$ cat src/rtl/freq_meas_ctrl.sv
// Measurement sequencer for a BCD frequency counter: clear, one-second gate, latch, display hold.
// Latency: every output is registered, so each output follows the FSM decision one cycle later.
// Backpressure: none; run=0 parks the sequencer in IDLE and a debounced key press restarts the sequence.
module freq_meas_ctrl #(
  parameter int CLK_FRE  = 12_000_000,
  parameter int HOLD_SEC = 2,
  parameter int DEB_CYC  = 240_000
) (
  input  logic       clk,
  input  logic       rst,
  input  logic       run,
  input  logic       key_n,
  output logic [3:0] sel,
  output logic       cnt_clr,
  output logic       gate_en,
  output logic       latch,
  output logic       valid,
  output logic       busy
);

  // Timer terminal values: the timer restarts at 0 on entry, so the last cycle is N-1.
  localparam logic [31:0] GATE_LAST = 32'(CLK_FRE - 1);
  localparam logic [31:0] HOLD_LAST = 32'(HOLD_SEC * CLK_FRE - 1);
  localparam logic [19:0] DEB_LAST  = 20'(DEB_CYC - 1);

  typedef enum logic [2:0] {
    IDLE  = 3'd0,
    CLEAR = 3'd1,
    GATE  = 3'd2,
    LATCH = 3'd3,
    HOLD  = 3'd4
  } state_t;

  state_t      state;
  state_t      state_nxt;
  logic [31:0] timer;

  logic        key_meta;
  logic        key_sync;
  logic        key_stable;   // debounced level, 1 = released
  logic [19:0] deb_cnt;
  logic        key_evt;

  // Two-flop synchronizer for the asynchronous push-button; rests at the released level.
  always_ff @(posedge clk) begin
    if (rst) begin
      key_meta <= 1'b1;
      key_sync <= 1'b1;
    end else begin
      key_meta <= key_n;
      key_sync <= key_meta;
    end
  end

  // Debounce: count consecutive cycles that disagree with the stable level; any agreeing cycle restarts.
  always_ff @(posedge clk) begin
    if (rst) begin
      key_stable <= 1'b1;
      deb_cnt    <= '0;
    end else if (key_sync != key_stable) begin
      if (deb_cnt == DEB_LAST) begin
        key_stable <= key_sync;
        deb_cnt    <= '0;
      end else begin
        deb_cnt <= deb_cnt + 20'd1;
      end
    end else begin
      deb_cnt <= '0;
    end
  end

  // A press fires on the cycle the low level completes its stability run, once per press.
  assign key_evt = key_stable && !key_sync && (deb_cnt == DEB_LAST);

  // Next-state selection with priority run=0, key press, then timer expiry.
  always_comb begin
    state_nxt = state;
    if (!run) begin
      state_nxt = IDLE;
    end else if (key_evt) begin
      state_nxt = (state == IDLE) ? IDLE : CLEAR;
    end else begin
      case (state)
        IDLE:    state_nxt = CLEAR;
        CLEAR:   state_nxt = GATE;
        GATE:    if (timer == GATE_LAST) state_nxt = LATCH;
        LATCH:   state_nxt = HOLD;
        HOLD:    if (timer == HOLD_LAST) state_nxt = CLEAR;
        default: state_nxt = IDLE;
      endcase
    end
  end

  // State register and per-state timer; the timer restarts on any entry, including a CLEAR re-entry.
  always_ff @(posedge clk) begin
    if (rst) begin
      state <= IDLE;
      timer <= '0;
    end else begin
      state <= state_nxt;
      if ((state_nxt != state) || key_evt) begin
        timer <= '0;
      end else if (timer != 32'hFFFF_FFFF) begin
        timer <= timer + 32'd1;
      end
    end
  end

  // Registered outputs decoded from the next state, plus source select and result-valid flag.
  always_ff @(posedge clk) begin
    if (rst) begin
      sel     <= '0;
      cnt_clr <= 1'b0;
      gate_en <= 1'b0;
      latch   <= 1'b0;
      busy    <= 1'b0;
      valid   <= 1'b0;
    end else begin
      cnt_clr <= (state_nxt == CLEAR);
      gate_en <= (state_nxt == GATE);
      latch   <= (state_nxt == LATCH);
      busy    <= (state_nxt == CLEAR) || (state_nxt == GATE) || (state_nxt == LATCH);
      if (key_evt) begin
        sel <= sel + 4'd1;
      end
      // A new source or a fresh clear invalidates the display; a completed latch validates it.
      if (key_evt) begin
        valid <= 1'b0;
      end else if (run && (state == LATCH)) begin
        valid <= 1'b1;
      end else if (state_nxt == CLEAR) begin
        valid <= 1'b0;
      end
    end
  end

endmodule

$ cat config.mk
export PLATFORM = asap7
export DESIGN_NAME = freq_meas_ctrl
export DESIGN_NICKNAME = d
export VERILOG_FILES = /design/src/rtl/freq_meas_ctrl.sv
export SDC_FILE = /design/constraint.sdc
export NUM_CORES = 1
export LEC_CHECK = 0
export ABC_AREA = 1
export BUFFER_PORTS_ARGS = -buffer_cell BUFx4_ASAP7_75t_R
export CAP_MARGIN = 20
export CORE_MARGIN = 1
export CORE_UTILIZATION = 40
export CORNER = WC
export CTS_BUF_LIST = BUFx16f_ASAP7_75t_R
export DETAILED_ROUTE_END_ITERATION = 10
export GPL_TIMING_DRIVEN = 0
export SYNTH_ARGS = -nofsm -noshare
export SYNTH_HDL_FRONTEND = slang
export SYNTH_SLANG_ARGS = --single-unit
$ cat constraint.sdc
# times in ps, capacitances in fF
create_clock -name clk -period 1230 [get_ports clk]
set_input_delay 61.5 -clock clk [delete_from_list [all_inputs] [get_ports clk]]
set_output_delay 61.5 -clock clk [all_outputs]
set_load 10 [all_outputs]
$ cat asap7_excerpts/config.mk
# Some lines of asap7/config.mk
# The design's config.mk overrides what is set with ?=.
export DONT_USE_CELLS          = *x1p*_ASAP7* *xp*_ASAP7*
export DONT_USE_CELLS          += SDF* ICG*
export IO_PLACER_H             ?= M4
export IO_PLACER_V             ?= M5
export PLACE_DENSITY ?= 0.60
export MIN_ROUTING_LAYER       ?= M2
export MIN_CLK_ROUTING_LAYER   ?= M4
export MAX_ROUTING_LAYER       ?= M7
$ cat asap7_excerpts/tech.lef
# Some lines of asap7/lef/asap7_tech_1x_201209.lef
LAYER M2
  TYPE ROUTING ;
  DIRECTION HORIZONTAL ;
  WIDTH 0.018 ;
  PITCH 0.045 0.036 ;
END M2
LAYER M3
  TYPE ROUTING ;
  DIRECTION VERTICAL ;
  PITCH 0.036 ;
  WIDTH 0.018 ;
END M3
LAYER M4
  TYPE ROUTING ;
  DIRECTION HORIZONTAL ;
  PITCH 0.048 ;
  WIDTH 0.024 ;
END M4
LAYER M5
  TYPE ROUTING ;
  DIRECTION VERTICAL ;
  PITCH 0.048 ;
  WIDTH 0.024 ;
END M5
LAYER M6
  TYPE ROUTING ;
  DIRECTION HORIZONTAL ;
  PITCH 0.064 ;
  WIDTH 0.032 ;
END M6
LAYER M7
  TYPE ROUTING ;
  DIRECTION VERTICAL ;
  PITCH 0.064 ;
  WIDTH 0.032 ;
  TYPE ROUTING ;
  DIRECTION VERTICAL ;
END M7
# Some lines of asap7/lef/asap7sc7p5t_28_R_1x_220121a.lef
SITE asap7sc7p5t
  CLASS CORE ;
  SIZE 0.054 BY 0.270 ;
END asap7sc7p5t
$ cat asap7_excerpts/setRC.tcl
# Some lines of asap7/setRC.tcl
# Resistance in kohm and capacitance in fF, per um of wire. Final timing uses extracted values instead.
set_layer_rc -layer M2 -resistance 4.62311E-02 -capacitance 1.84542E-01
set_layer_rc -layer M3 -resistance 3.63251E-02 -capacitance 1.53955E-01
set_layer_rc -layer M4 -resistance 2.03083E-02 -capacitance 1.89434E-01
set_layer_rc -layer M5 -resistance 1.93005E-02 -capacitance 1.71593E-01
set_layer_rc -layer M6 -resistance 1.18619E-02 -capacitance 1.76146E-01
set_layer_rc -layer M7 -resistance 1.25311E-02 -capacitance 1.47030E-01
set_wire_rc -signal -resistance 3.23151E-02 -capacitance 1.73323E-01
set_wire_rc -clock -resistance 5.13971E-02 -capacitance 1.44549E-01
$ cat asap7_excerpts/cells.lib
/* Parts of the Liberty data used for synthesis and timing (excerpt, values as in the source). It
   holds, for a selection of cell families, the type with the most total area after synthesis of run
   1. Some cells of the worst setup path after synthesis of run 1 are included. Delay tables are
   given for some arcs of that path. All files have the units and conditions of the first.
   Everything else is left out. */
/* asap7/lib/NLDM/asap7sc7p5t_INVBUF_RVT_SS_nldm_220122.lib.gz */
library (asap7sc7p5t_INVBUF_RVT_SS_nldm_211120) {
  delay_model : table_lookup;
  capacitive_load_unit (1,ff);
  leakage_power_unit : "1pW";
  time_unit : "1ps";
  voltage_unit : "1V";
  nom_temperature : 100;
  nom_voltage : 0.63;
  operating_conditions (PVT_0P63V_100C) {
    process : 1;
    temperature : 100;
    voltage : 0.63;
  }
  lu_table_template (delay_template_7x7_x1) {
    variable_1 : input_net_transition;
    variable_2 : total_output_net_capacitance;
  }
  cell (BUFx12f_ASAP7_75t_R) {
    area : 0.26244;
    pin (Y) {
      direction : output;
      function : "A";
      timing () {
        related_pin : "A";
        timing_sense : positive_unate;
        timing_type : combinational;
        cell_fall (delay_template_7x7_x1) {
          index_1 ("5, 10, 20, 40, 80, 160, 320");
          index_2 ("5.76, 11.52, 23.04, 46.08, 92.16, 184.32, 368.64");
          values ( \
            "23.6918, 27.183, 32.9669, 43.2012, 62.624, 100.929, 177.244", \
            "25.4986, 28.969, 34.8363, 45.0602, 64.4995, 102.77, 179.099", \
            "29.0593, 32.5401, 38.3437, 48.5893, 68.0338, 106.332, 182.655", \
            "35.9052, 39.4659, 45.3064, 55.5714, 74.96, 113.255, 189.539", \
            "45.8674, 49.6192, 55.7432, 66.1975, 85.6424, 123.823, 200.111", \
            "59.0847, 63.2252, 69.7302, 80.5908, 100.303, 138.447, 214.637", \
            "76.0352, 80.6907, 87.8992, 99.342, 119.361, 157.613, 233.772" \
          );
        }
      }
    }
    pin (A) {
      direction : input;
      capacitance : 2.17579;
      rise_capacitance : 2.17579;
      fall_capacitance : 2.17482;
    }
  }
}
/* asap7/lib/NLDM/asap7sc7p5t_SEQ_RVT_SS_nldm_220123.lib */
library (asap7sc7p5t_SEQ_RVT_SS_nldm_220123) {
  lu_table_template (delay_template_7x7) {
    variable_1 : input_net_transition;
    variable_2 : total_output_net_capacitance;
  }
  cell (DFFHQNx1_ASAP7_75t_R) {
    area : 0.2916;
    leakage_power () {
      value : 3148.24;
    }
    pin (QN) {
      direction : output;
      function : "IQN";
      timing () {
        related_pin : "CLK";
        timing_sense : non_unate;
        timing_type : rising_edge;
        cell_rise (delay_template_7x7) {
          index_1 ("5, 10, 20, 40, 80, 160, 320");
          index_2 ("0.72, 1.44, 2.88, 5.76, 11.52, 23.04, 46.08");
          values ( \
            "68.8935, 76.5347, 89.0468, 110.158, 148.157, 222.098, 369.315", \
            "70.7005, 78.3365, 90.8545, 111.962, 149.964, 223.905, 371.122", \
            "74.3807, 82.0118, 94.5251, 115.641, 153.635, 227.579, 374.803", \
            "81.1795, 88.81, 101.323, 122.435, 160.434, 234.392, 381.591", \
            "91.51, 99.1698, 111.686, 132.8, 170.79, 244.732, 391.961", \
            "106.218, 113.873, 126.389, 147.51, 185.513, 259.439, 406.666", \
            "126.752, 134.408, 146.944, 168.06, 206.058, 280.033, 427.459" \
          );
        }
      }
    }
    pin (CLK) {
      direction : input;
      capacitance : 0.446638;
      rise_capacitance : 0.446567;
      fall_capacitance : 0.446638;
    }
    pin (D) {
      direction : input;
      capacitance : 0.524726;
      rise_capacitance : 0.524726;
      fall_capacitance : 0.518657;
    }
    ff (IQN,IQNN) {
      clocked_on : "CLK";
      next_state : "!D";
    }
  }
}
/* asap7/lib/NLDM/asap7sc7p5t_SIMPLE_RVT_SS_nldm_211120.lib.gz */
library (asap7sc7p5t_SIMPLE_RVT_SS_nldm_211120) {
  lu_table_template (delay_template_7x7_x1) {
    variable_1 : input_net_transition;
    variable_2 : total_output_net_capacitance;
  }
  cell (AND2x2_ASAP7_75t_R) {
    area : 0.08748;
    leakage_power () {
      value : 2258.46;
    }
    pin (Y) {
      direction : output;
      function : "(A * B)";
    }
    pin (A) {
      direction : input;
      capacitance : 0.447496;
      rise_capacitance : 0.447496;
      fall_capacitance : 0.437154;
    }
    pin (B) {
      direction : input;
      capacitance : 0.490388;
      rise_capacitance : 0.489888;
      fall_capacitance : 0.490388;
    }
  }
  cell (NAND2x1_ASAP7_75t_R) {
    area : 0.08748;
    leakage_power () {
      value : 1019.9;
    }
    pin (Y) {
      direction : output;
      function : "(!A) + (!B)";
    }
    pin (A) {
      direction : input;
      capacitance : 0.924899;
      rise_capacitance : 0.924899;
      fall_capacitance : 0.89242;
    }
    pin (B) {
      direction : input;
      capacitance : 0.924444;
      rise_capacitance : 0.924352;
      fall_capacitance : 0.924444;
    }
  }
  cell (NAND3x2_ASAP7_75t_R) {
    area : 0.2916;
    pin (Y) {
      direction : output;
      function : "(!A) + (!B) + (!C)";
      timing () {
        related_pin : "B";
        timing_sense : negative_unate;
        timing_type : combinational;
        cell_rise (delay_template_7x7_x1) {
          index_1 ("5, 10, 20, 40, 80, 160, 320");
          index_2 ("1.44, 2.88, 5.76, 11.52, 23.04, 46.08, 92.16");
          values ( \
            "18.2366, 23.0944, 32.6103, 51.3661, 88.4778, 162.693, 310.964", \
            "19.8381, 24.7408, 34.3078, 53.1227, 90.3288, 164.455, 312.751", \
            "23.1316, 28.1018, 37.749, 56.4426, 93.7133, 167.827, 316.14", \
            "30.3091, 35.4245, 44.7999, 63.8473, 100.914, 175.268, 323.544", \
            "40.782, 47.8488, 59.6118, 78.7595, 115.672, 189.942, 338.494", \
            "55.6548, 65.2852, 81.3634, 106.662, 146.362, 220.835, 368.223", \
            "77.7282, 90.4209, 111.927, 146.682, 200.712, 282.045, 429.446" \
          );
        }
      }
    }
    pin (A) {
      direction : input;
      capacitance : 2.46724;
      rise_capacitance : 2.46419;
      fall_capacitance : 2.46724;
    }
    pin (B) {
      direction : input;
      capacitance : 2.40927;
      rise_capacitance : 2.40927;
      fall_capacitance : 2.32231;
    }
    pin (C) {
      direction : input;
      capacitance : 2.20627;
      rise_capacitance : 2.20627;
      fall_capacitance : 2.10353;
    }
  }
  cell (NOR3x2_ASAP7_75t_R) {
    area : 0.2916;
    leakage_power () {
      value : 3420.83;
    }
    pin (Y) {
      direction : output;
      function : "(!A * !B * !C)";
    }
    pin (A) {
      direction : input;
      capacitance : 2.50344;
      rise_capacitance : 2.50344;
      fall_capacitance : 2.49566;
    }
    pin (B) {
      direction : input;
      capacitance : 2.43679;
      rise_capacitance : 2.37101;
      fall_capacitance : 2.43679;
    }
    pin (C) {
      direction : input;
      capacitance : 2.24021;
      rise_capacitance : 2.15452;
      fall_capacitance : 2.24021;
    }
  }
}
Word level (Yosys, flattened, before mapping)
Index checks and enable logic that the tools add are counted.
{"block": "word_totals", "regBits": 67, "latchBits": 0, "ram_bits": 0, "mem_bits_ro": 0, "output_inout_bits": 9, "wordCells": 50, "mem_count": 0}
{"block": "classes", "n_addsub": 3, "n_mul": 0, "n_div": 0, "n_lt_le_gt_ge": 0, "eq_ne": 13, "shifts": 0, "n_mux": 8, "n_bitwise": 1, "reduce_logical": 13}
{"cell": "32-bit by 1-bit adder with 32-bit output (second input constant)", "n": 1}
{"cell": "32-bit by 24-bit == test with 1-bit output (second input constant)", "n": 1}
{"cell": "32-bit by 25-bit == test with 1-bit output (second input constant)", "n": 1}
{"cell": "32-bit != test (second input constant)", "n": 1}
{"cell": "20-bit by 1-bit adder with 20-bit output (second input constant)", "n": 1}
{"cell": "20-bit by 18-bit == test with 1-bit output (second input constant)", "n": 1}
{"cell": "3-bit one-hot mux with 5 select lines", "n": 1}
{"cell": "3-bit by 2-bit == test with 1-bit output (second input constant)", "n": 4}
{"cell": "3-bit two-way mux", "n": 4}
{"cell": "3-bit by 1-bit == test with 1-bit output (second input constant)", "n": 2}
{"cell": "4-bit by 1-bit adder with 4-bit output (second input constant)", "n": 1}
{"cell": "2-bit OR reduction", "n": 2}
{"cell": "3-bit == test (second input constant)", "n": 1}
{"cell": "1-bit logical AND", "n": 3}
{"cell": "3-bit zero test", "n": 1}
{"cell": "1-bit logical OR", "n": 3}
{"cell": "1-bit two-way mux", "n": 3}
{"cell": "3-bit != test", "n": 1}
{"cell": "3-bit OR reduction", "n": 1}
{"cell": "2-bit AND reduction", "n": 1}
{"cell": "2-bit nonzero test", "n": 1}
{"cell": "1-bit zero test", "n": 1}
{"cell": "1-bit != test", "n": 1}
{"cell": "1-bit inverter", "n": 1}

Logic depth before layout (Yosys ltp)
Gate-level depths: netlist of run 1.
{"block": "logic_depth", "depth_word": 8, "mapped_depth": 13}

Worst setup path after synthesis of run 1
OpenSTA, ideal clock, no wires.
{"block": "synth_timing", "path_kind": "register to register", "from": "reg deb_cnt[0]", "to": "reg timer[10]", "setup_ps": 30.0, "arrival_time_ps": 450.4, "slack_ps": 749.6, "path_stages_with_launch": 12, "synth_period_minus_slack_ps": 480.4, "path_cell_list": "DFFHQNx1 -> NOR2x2 -> NAND3x2 -> NOR2x1 -> NAND2x1 -> NOR2x1 -> NAND3x1 -> AOI21x1 -> NAND2x2 -> NAND2x2 -> BUFx12f -> NOR3x2"}
{"block": "synth_via", "elab_chain_len": 7}
{"item": "start: declaration", "line": "41", "source": "logic [19:0] deb_cnt;"}
{"item": "start signal: assignment", "line": "65", "source": "deb_cnt <= deb_cnt + 20'd1;"}
{"item": "20-bit by 18-bit == test with 1-bit output *", "line": "73", "source": "assign key_evt = key_stable && !key_sync && (deb_cnt == DEB_LAST);"}
{"item": "1-bit logical AND *", "line": "73"}
{"item": "3-bit two-way mux", "line": "80", "source": "end else if (key_evt) begin"}
{"item": "3-bit two-way mux", "line": "78", "source": "if (!run) begin"}
{"item": "3-bit != test", "line": "101", "source": "if ((state_nxt != state) || key_evt) begin"}
{"item": "1-bit logical OR *", "line": "101"}
{"item": "2-bit OR reduction (no source line) *"}
{"item": "end signal: assignment", "line": "104", "source": "timer <= timer + 32'd1;"}
{"item": "end: declaration", "line": "36", "source": "logic [31:0] timer;"}
Every way passes the cells marked *; elsewhere a longest branch is shown, timed or not.
A chain may end at the register's enable or synchronous reset.

Worst setup path after layout of run 1
{"block": "layout_timing", "from": "reg timer[0]", "to": "reg timer[19]"}
{"block": "layout_via", "elab_chain_len": 8, "word_cells_on_any_way": 12, "cone_classes": "1 x add/sub; 4 x eq/ne; 5 x mux; 2 x reduce/logical"}
{"item": "32-bit by 25-bit == test with 1-bit output or 32-bit by 24-bit == test with 1-bit output (tied branches)", "line": "88, 86"}
{"item": "3-bit two-way mux (on tied branches)", "line": "88, 86"}
{"item": "3-bit one-hot mux with 5 select lines", "line": "83", "source": "case (state)"}
{"item": "3-bit two-way mux", "line": "80"}
{"item": "3-bit two-way mux", "line": "78"}
{"item": "3-bit != test", "line": "101"}
{"item": "1-bit logical OR", "line": "101"}
{"item": "2-bit OR reduction (no source line)"}
Several ways; a longest one is shown, not always the timed one.

Use of the excerpt's cells after synthesis of run 1
{"cell": "DFFHQNx1", "n": 67, "area_um2": 19.537}
{"cell": "NOR3x2", "n": 30, "area_um2": 8.748}
{"cell": "NAND2x1", "n": 54, "area_um2": 4.724}
{"cell": "AND2x2", "n": 40, "area_um2": 3.499}
{"cell": "NAND3x2", "n": 3, "area_um2": 0.875}
{"cell": "BUFx12f", "n": 3, "area_um2": 0.787}
{"cell": "types not in the excerpt (24)", "n": 316, "area_um2": 29.787}
{"cell": "all cells", "n": 513, "area_um2": 67.957}

Worst setup path after synthesis of run 1, arc by arc
OpenSTA, ideal clock, no wires.
{"block": "synth_path_start", "path_kind": "register to register", "launch_clk_at_ps": 0.0}
{"cell": "DFFHQNx1", "pins": "CLK->QN", "edge_in_out": "rise->rise", "input_transition_ps": 0.0, "output_load_fF": 3.19, "cell_delay_ps": 89.5, "t_out_ps": 89.5}
{"cell": "NOR2x2", "pins": "A->Y", "edge_in_out": "rise->fall", "input_transition_ps": 63.0, "output_load_fF": 4.28, "cell_delay_ps": 38.7, "t_out_ps": 128.3}
{"cell": "NAND3x2", "pins": "B->Y", "edge_in_out": "fall->rise", "input_transition_ps": 40.0, "output_load_fF": 4.23, "cell_delay_ps": 39.8, "t_out_ps": 168.1}
{"cell": "NOR2x1", "pins": "B->Y", "edge_in_out": "rise->fall", "input_transition_ps": 52.3, "output_load_fF": 3.51, "cell_delay_ps": 41.1, "t_out_ps": 209.2}
{"cell": "NAND2x1", "pins": "B->Y", "edge_in_out": "fall->rise", "input_transition_ps": 54.3, "output_load_fF": 0.96, "cell_delay_ps": 28.2, "t_out_ps": 237.3}
{"cell": "NOR2x1", "pins": "B->Y", "edge_in_out": "rise->fall", "input_transition_ps": 33.3, "output_load_fF": 1.78, "cell_delay_ps": 25.5, "t_out_ps": 262.8}
{"cell": "NAND3x1", "pins": "A->Y", "edge_in_out": "fall->rise", "input_transition_ps": 26.9, "output_load_fF": 1.02, "cell_delay_ps": 23.6, "t_out_ps": 286.5}
{"cell": "AOI21x1", "pins": "A1->Y", "edge_in_out": "rise->fall", "input_transition_ps": 39.6, "output_load_fF": 4.03, "cell_delay_ps": 37.6, "t_out_ps": 324.0}
{"cell": "NAND2x2", "pins": "B->Y", "edge_in_out": "fall->rise", "input_transition_ps": 48.8, "output_load_fF": 1.91, "cell_delay_ps": 27.2, "t_out_ps": 351.2}
{"cell": "NAND2x2", "pins": "B->Y", "edge_in_out": "rise->fall", "input_transition_ps": 29.9, "output_load_fF": 8.99, "cell_delay_ps": 34.4, "t_out_ps": 385.6}
{"cell": "BUFx12f", "pins": "A->Y", "edge_in_out": "fall->fall", "input_transition_ps": 48.5, "output_load_fF": 24.96, "cell_delay_ps": 48.4, "t_out_ps": 434.0}
{"cell": "NOR3x2", "pins": "A->Y", "edge_in_out": "fall->rise", "input_transition_ps": 30.5, "output_load_fF": 0.52, "cell_delay_ps": 16.4, "t_out_ps": 450.4}
{"block": "synth_capture", "arrival_time_ps": 450.4, "t_required_ps": 1200.0, "slack_ps": 749.6}

==> flow_summary.json, run 1 <==
{
  "timing.critical_path.from_type": "register",
  "slowest_delay_ps": 105,
  "ys_seq_area_share_pct": 28.7,
  "synth-xor-area-share_pct": 5.43,
  "coreArea_um2": 164,
  "diodes": 0,
  "hp-class": "primary input to register",
  "finalSetupTns_ps": 0,
  "slew_headroom_pct": 55.4,
  "die_area_um2": 226,
  "synth_compound_area_share_pct": 8.09,
  "path_buf_inv": 0,
  "ir_drop_v": 0.000809,
  "post-route-drc-count": 0,
  "cts_max_level": 3,
  "numPortBuffers": 12,
  "critPathCaptureType": "register",
  "drtAntennaViolNets": 0,
  "ff_latch_area_um2": 19.5,
  "cts-root-buf": "BUFx16f",
  "cpMostUsedCell": "NOR2x1",
  "tritoncts": "done",
  "clock_latency_ps": 66,
  "max_freq_mhz": 1910,
  "wl_per_cell_um": 1.61,
  "cts_resized": 0,
  "skew_ps": 4.66,
  "synth_comb_area_leader": "simple AND/OR/NAND/NOR gates",
  "power.density_nw_per_um2": 1680,
  "synthDistinctLibCells": 30,
  "hold_path_depth": 2,
  "drtIter0Drc": 77,
  "worst_pin_slew_ps": 143,
  "start_util_pct": 41.3,
  "hold_end": "key_stable",
  "rr_startpoint": "timer[0]",
  "hold_slack_ps": 42.5,
  "reg2regPathDepth": 10,
  "drv_cap": 0,
  "slowest_stage": "DFFHQNx1",
  "place.gp.congestion": 0.532,
  "synthSimpleGateAreaFrac_pct": 50.2,
  "drtPass1Iterations": 3,
  "synth_adder_area_share_pct": 0,
  "cp.arrival_ps": 567,
  "final_nets": 540,
  "cpLargestDelayFamily": "simple AND/OR/NAND/NOR gates",
  "min_period_ps": 524,
  "synth_cells": 513,
  "path_class": "register to register",
  "placementRows": 47,
  "ctsHoldBuffers": 0,
  "synth_seq_cells": 67,
  "setup_viol": 0,
  "crit_path_cell_trace": "NOR2x2 > NAND2x2 > NOR2x2 > NAND2x2 > NOR2x1 > NAND2x1 > NOR2x1 > XOR2x2 > NOR2x1 > NOR3x2",
  "outcome": "finished clean",
  "cp_max_fo": 5,
  "routed_wl_um": 1020,
  "post-route-util_pct": 45.7,
  "fin_crit_sh_pct": 42.6,
  "hold_viol": 0,
  "r2r_end": "timer[19]",
  "synth_fp_nets": 517,
  "ios": 13,
  "overflow": 0,
  "syn_to_final_growth_pct": 10.6,
  "vias": 3799,
  "final_common_cell": "NOR2x1",
  "drive_gt1_share_pct": 32.8,
  "viasPerCell": 5.99,
  "die_w_um": 15.0,
  "syn_area_per_cell_um2": 0.132,
  "holdCritStartpoint": "rst",
  "grt_usage_pct": 5.90,
  "grt_pass1_vias": 3762,
  "final_cell_mix": "NOR2x1, DFFHQNx1, INVx1",
  "yosys_warnings": 1,
  "numCtsBuffers": 9,
  "syn_area_um2": 68.0,
  "grt_pass1_wl_um": 1710,
  "slew_viol_final": 0,
  "multi_input_area_um2": 43.3,
  "r2r_setup_slack_ps": 706,
  "p_leak_nw": 953,
  "cts_buffer_depth": 2,
  "required_ps": 1273,
  "grt_max_degree": 11,
  "cts_setup_buffers": 0,
  "hpwlAfterDp_um": 780,
  "clkSlewWorstSetupHoldPaths_ps": 14,
  "die_h_um": 15.0,
  "num-fill-cells": 815,
  "numClockSinks": 67,
  "rsz0062_at_grt": "no"
}
## worst max-delay path by stage
stage | start | end | cells past startpoint
5_1_grt | deb_cnt[0] | timer[24] | 11
3_3_place_gp | timer[24] | timer[25] | 12
4_1_cts | deb_cnt[0] | timer[24] | 11
3_5_place_dp | deb_cnt[0] | timer[24] | 11
2_1_floorplan | deb_cnt[0] | timer[10] | 11
6_report | timer[0] | timer[19] | 10
## cell usage after synthesis
cell / instances / area (um^2)
NOR2x1: 79 / 6.91
DFFHQNx1: 67 / 19.5
INVx1: 62 / 2.71
NAND2x1: 54 / 4.72
AND2x2: 40 / 3.50
AND3x1: 32 / 2.80
NOR3x2: 30 / 8.75
OA21x2: 15 / 1.53
AO21x1: 14 / 1.22
XOR2x2: 14 / 2.25
OAI21x1: 12 / 1.40
NAND3x1: 11 / 1.76
AOI21x1: 10 / 1.17
XNOR2x2: 9 / 1.44
INVx2: 8 / 0.467
NAND2x2: 8 / 1.17
NOR3x1: 8 / 1.28
NOR2x2: 7 / 1.02
BUFx2: 6 / 0.437
OR3x1: 5 / 0.437
BUFx12f: 3 / 0.787
BUFx3: 3 / 0.262
BUFx6f: 3 / 0.437
NAND3x2: 3 / 0.875
OR4x1: 3 / 0.306
AND4x1: 2 / 0.204
OR2x2: 2 / 0.175
AND3x2: 1 / 0.102
AND5x1: 1 / 0.117
AOI211x1: 1 / 0.175
## registers in the layout (all words and copies together), names as in the netlist
name / flops
busy: 1
cnt_clr: 1
deb_cnt: 20
gate_en: 1
key_meta: 1
key_stable: 1
key_sync: 1
latch: 1
sel: 4
state: 3
timer: 32
valid: 1
## power by group
group / switching, W / total [W] / leakage (nW) / internal [W]
logic: 0.00000751 / 0.0000116 / 713 / 0.00000342
registers: 0.000000451 / 0.0000526 / 172 / 0.0000519
clock network: 0.0000216 / 0.0000617 / 67.5 / 0.0000400
total: 0.0000295 / 0.000126 / 953 / 0.0000954
## layer usage
metal	wire [um]	global-route usage, %	vias up
M1	-	-	1628
M2	473	13.8	2067
M3	481	11.2	86
M4	37	1.36	18
M5	26	2.39	0
M6	0	0	0
M7	0	0	-
## final cells by class
class	instances	share of cell area [%]
multi-input combinational	361	57.6
tap	94	3.65
clock inverter	6	0.446
buffer	15	2.56
inverter	70	4.23
clock buffer	9	3.84
sequential	67	26.0
timing repair buffer	12	1.63
## per-stage QoR
step	instance area [um^2]	setup WS, ps	cells	power (W)
floorplan	68.0	750	513	0.0000642
global placement	71.9	706	619	0.0000655
detailed placement	71.9	705	619	0.0000655
CTS	75.1	705	634	0.000127
global route	75.1	675	634	0.000129
finish	75.1	706	634	0.000126
## cells by family after synthesis
| kind of cell | Yosys count |
|---|---|
| and+or+nand+nor | 286 |
| xor gates and xnor gates | 23 |
| AOI/OAI and AO/OA | 52 |
| DFF | 67 |
| buffers and inverters | 85 |
## worst register-to-register path: stages, from the launching register on
cell and delay [ps]:
DFFHQNx1 105, NOR2x2 40, NAND2x2 35, NOR2x2 38
NAND2x2 45, NOR2x1 44, NAND2x1 46, NOR2x1 44
XOR2x2 59, NOR2x1 23, NOR3x2 23
Power figures use the tool's default switching activity.
==> run 2, diff against run 1 <==
Clock period 1230 ps to 430 ps, I/O delays scaled along.
==> flow_summary.json, run 2 (synthesis results as in run 1) <==
{
  "final_cell_mix": "NOR2x1, DFFHQNx1, BUFx2",
  "final_common_cell": "NOR2x1",
  "overflow": 0,
  "grt_max_degree": 14,
  "syn_to_final_growth_pct": 27.2,
  "p_leak_nw": 1240,
  "diodes": 0,
  "post-route-drc-count": 0,
  "final_nets": 628,
  "slew_headroom_pct": 52.4,
  "grt_pass1_vias": 4076,
  "place.gp.congestion": 0.542,
  "start_util_pct": 41.3,
  "hp-class": "primary input to register",
  "critPathCaptureType": "register",
  "drv_cap": 0,
  "drtPass1Iterations": 2,
  "wl_per_cell_um": 1.60,
  "routed_wl_um": 1150,
  "wl_m2_um": 497,
  "outcome": "finished, violations left",
  "coreArea_um2": 164,
  "post-route-util_pct": 52.5,
  "placementRows": 47,
  "viasPerCell": 5.87,
  "min_period_ps": 468,
  "tritoncts": "done",
  "placed_area_um2": 72.4,
  "drtAntennaViolNets": 0,
  "grt_use_m3_pct": 13.4,
  "power.density_nw_per_um2": 4720,
  "grt_use_m4_pct": 2.17,
  "cp_max_fo": 5,
  "grt_usage_pct": 6.56,
  "m3_length_um": 583,
  "skew_ps": 5.22,
  "fin_crit_sh_pct": 109,
  "hpwlAfterDp_um": 781,
  "hold_viol": 0,
  "crit_path_cell_trace": "INVx2 > NAND2x2 > NOR2x2 > NAND2x2 > BUFx3 > NOR3x1 > NAND2x1 > OAI21x1 > BUFx3 > OAI21x1 > NAND2x2 > BUFx6f > BUFx12f > NOR3x2",
  "path_class": "register to register",
  "cts-root-buf": "BUFx16f",
  "required_ps": 474,
  "clock_latency_ps": 67,
  "busiest_layer": "M2",
  "path_buf_inv": 5,
  "slew_viol_final": 0,
  "cp.arrival_ps": 513,
  "violations": "setup timing",
  "numCtsBuffers": 9,
  "finalSetupTns_ps": -1199,
  "timing.critical_path.from_type": "register",
  "finish.instance_area_um2": 86.4,
  "die_h_um": 15.0,
  "numClockSinks": 67,
  "rsz0062_at_grt": "yes",
  "drtIter0Drc": 58,
  "slowest_delay_ps": 83,
  "cpMostUsedCell": "NAND2x2",
  "clkSlewWorstSetupHoldPaths_ps": 16,
  "die_area_um2": 226,
  "cts_max_level": 3,
  "vias": 4242,
  "setup_viol": 35,
  "ios": 13,
  "setup_slack_ps": -38.4,
  "wl_m4_um": 50,
  "slowest_stage": "DFFHQNx1",
  "largest_register": "timer",
  "ir_drop_v": 0.00194,
  "die_w_um": 15.0,
  "top_regs": "timer: 32 flops, deb_cnt: 20 flops, sel: 4 flops",
  "drive_gt1_share_pct": 47.1,
  "use_m2_pct": 14.5,
  "cts_buffer_depth": 2,
  "cpLargestDelayFamily": "buffers and inverters",
  "worst_pin_slew_ps": 152,
  "grt_pass1_wl_um": 1880,
  "num-fill-cells": 825,
  "max_freq_mhz": 2130,
  "largest_reg_flops": 32,
  "numPortBuffers": 12
}
==> run 2: changes by cell type in the layout (fill, tap and decap cells not counted), sizes merged <==
cell	before	now
BUF	36	126
INV	76	75
==> run 2: cell type report <==
class	instances	area (um^2)	share of cell area (%)
multi-input cells	361	44.5	51.5
flip-flops and latches	67	19.6	22.6
repair buffers	100	9.40	10.9
clock buffers	11	3.53	4.08
inverters	70	3.51	4.07
well taps	94	2.74	3.17
plain buffers	15	2.71	3.14
clock inverters	5	0.467	0.540
==> run 2: layer usage <==
metal	vias to the layer above	part of all wire [%]
M2	2311	43
M1	1805	-
M5	0	2.0
M3	103	51
M6	0	0
M4	23	4.3
M7	-	0
==> run 2: power by group <==
group	internal [W]	switching (W)	leakage, nW	total [W]
registers	0.000148	0.000000977	172	0.000149
clock network	0.000142	0.0000721	85.6	0.000214
logic	0.0000191	0.0000246	980	0.0000447
==> run 2: worst paths after layout <==
| path | start | endpoint | slack (ps) | cells after the start |
|---|---|---|---|---|
| min | key_n | key_meta | 5 | 2 |
| max | deb_cnt[16] | timer[17] | -38 | 14 |
| min reg2reg | key_meta | key_sync | 69 | 1 |
| max reg2reg | deb_cnt[16] | timer[17] | -38 | 14 |
==> run 2: repair_timing <==
item | in CTS | in global routing
setup endpoints to repair | 51 | 58
gates resized for setup | 43 | 41
pin swaps | 28 | 41
setup buffers | 54 | 30
cloned | 7 | 0
hold endpoints to repair | 1 | 0
hold buffers | 1 | 0
==> run 2: through the flow <==
step	hold slack (ps)	power, W	instances	setup slack, ps
2_1_floorplan	30.3	0.000182	513	-38.7
3_3_place_gp	68.1	0.000186	619	-86.0
3_5_place_dp	68.6	0.000186	619	-87.4
4_1_cts	3.20	0.000406	697	-54.4
5_1_grt	1.23	0.000418	723	-58.9
6_report	5.07	0.000408	723	-38.4
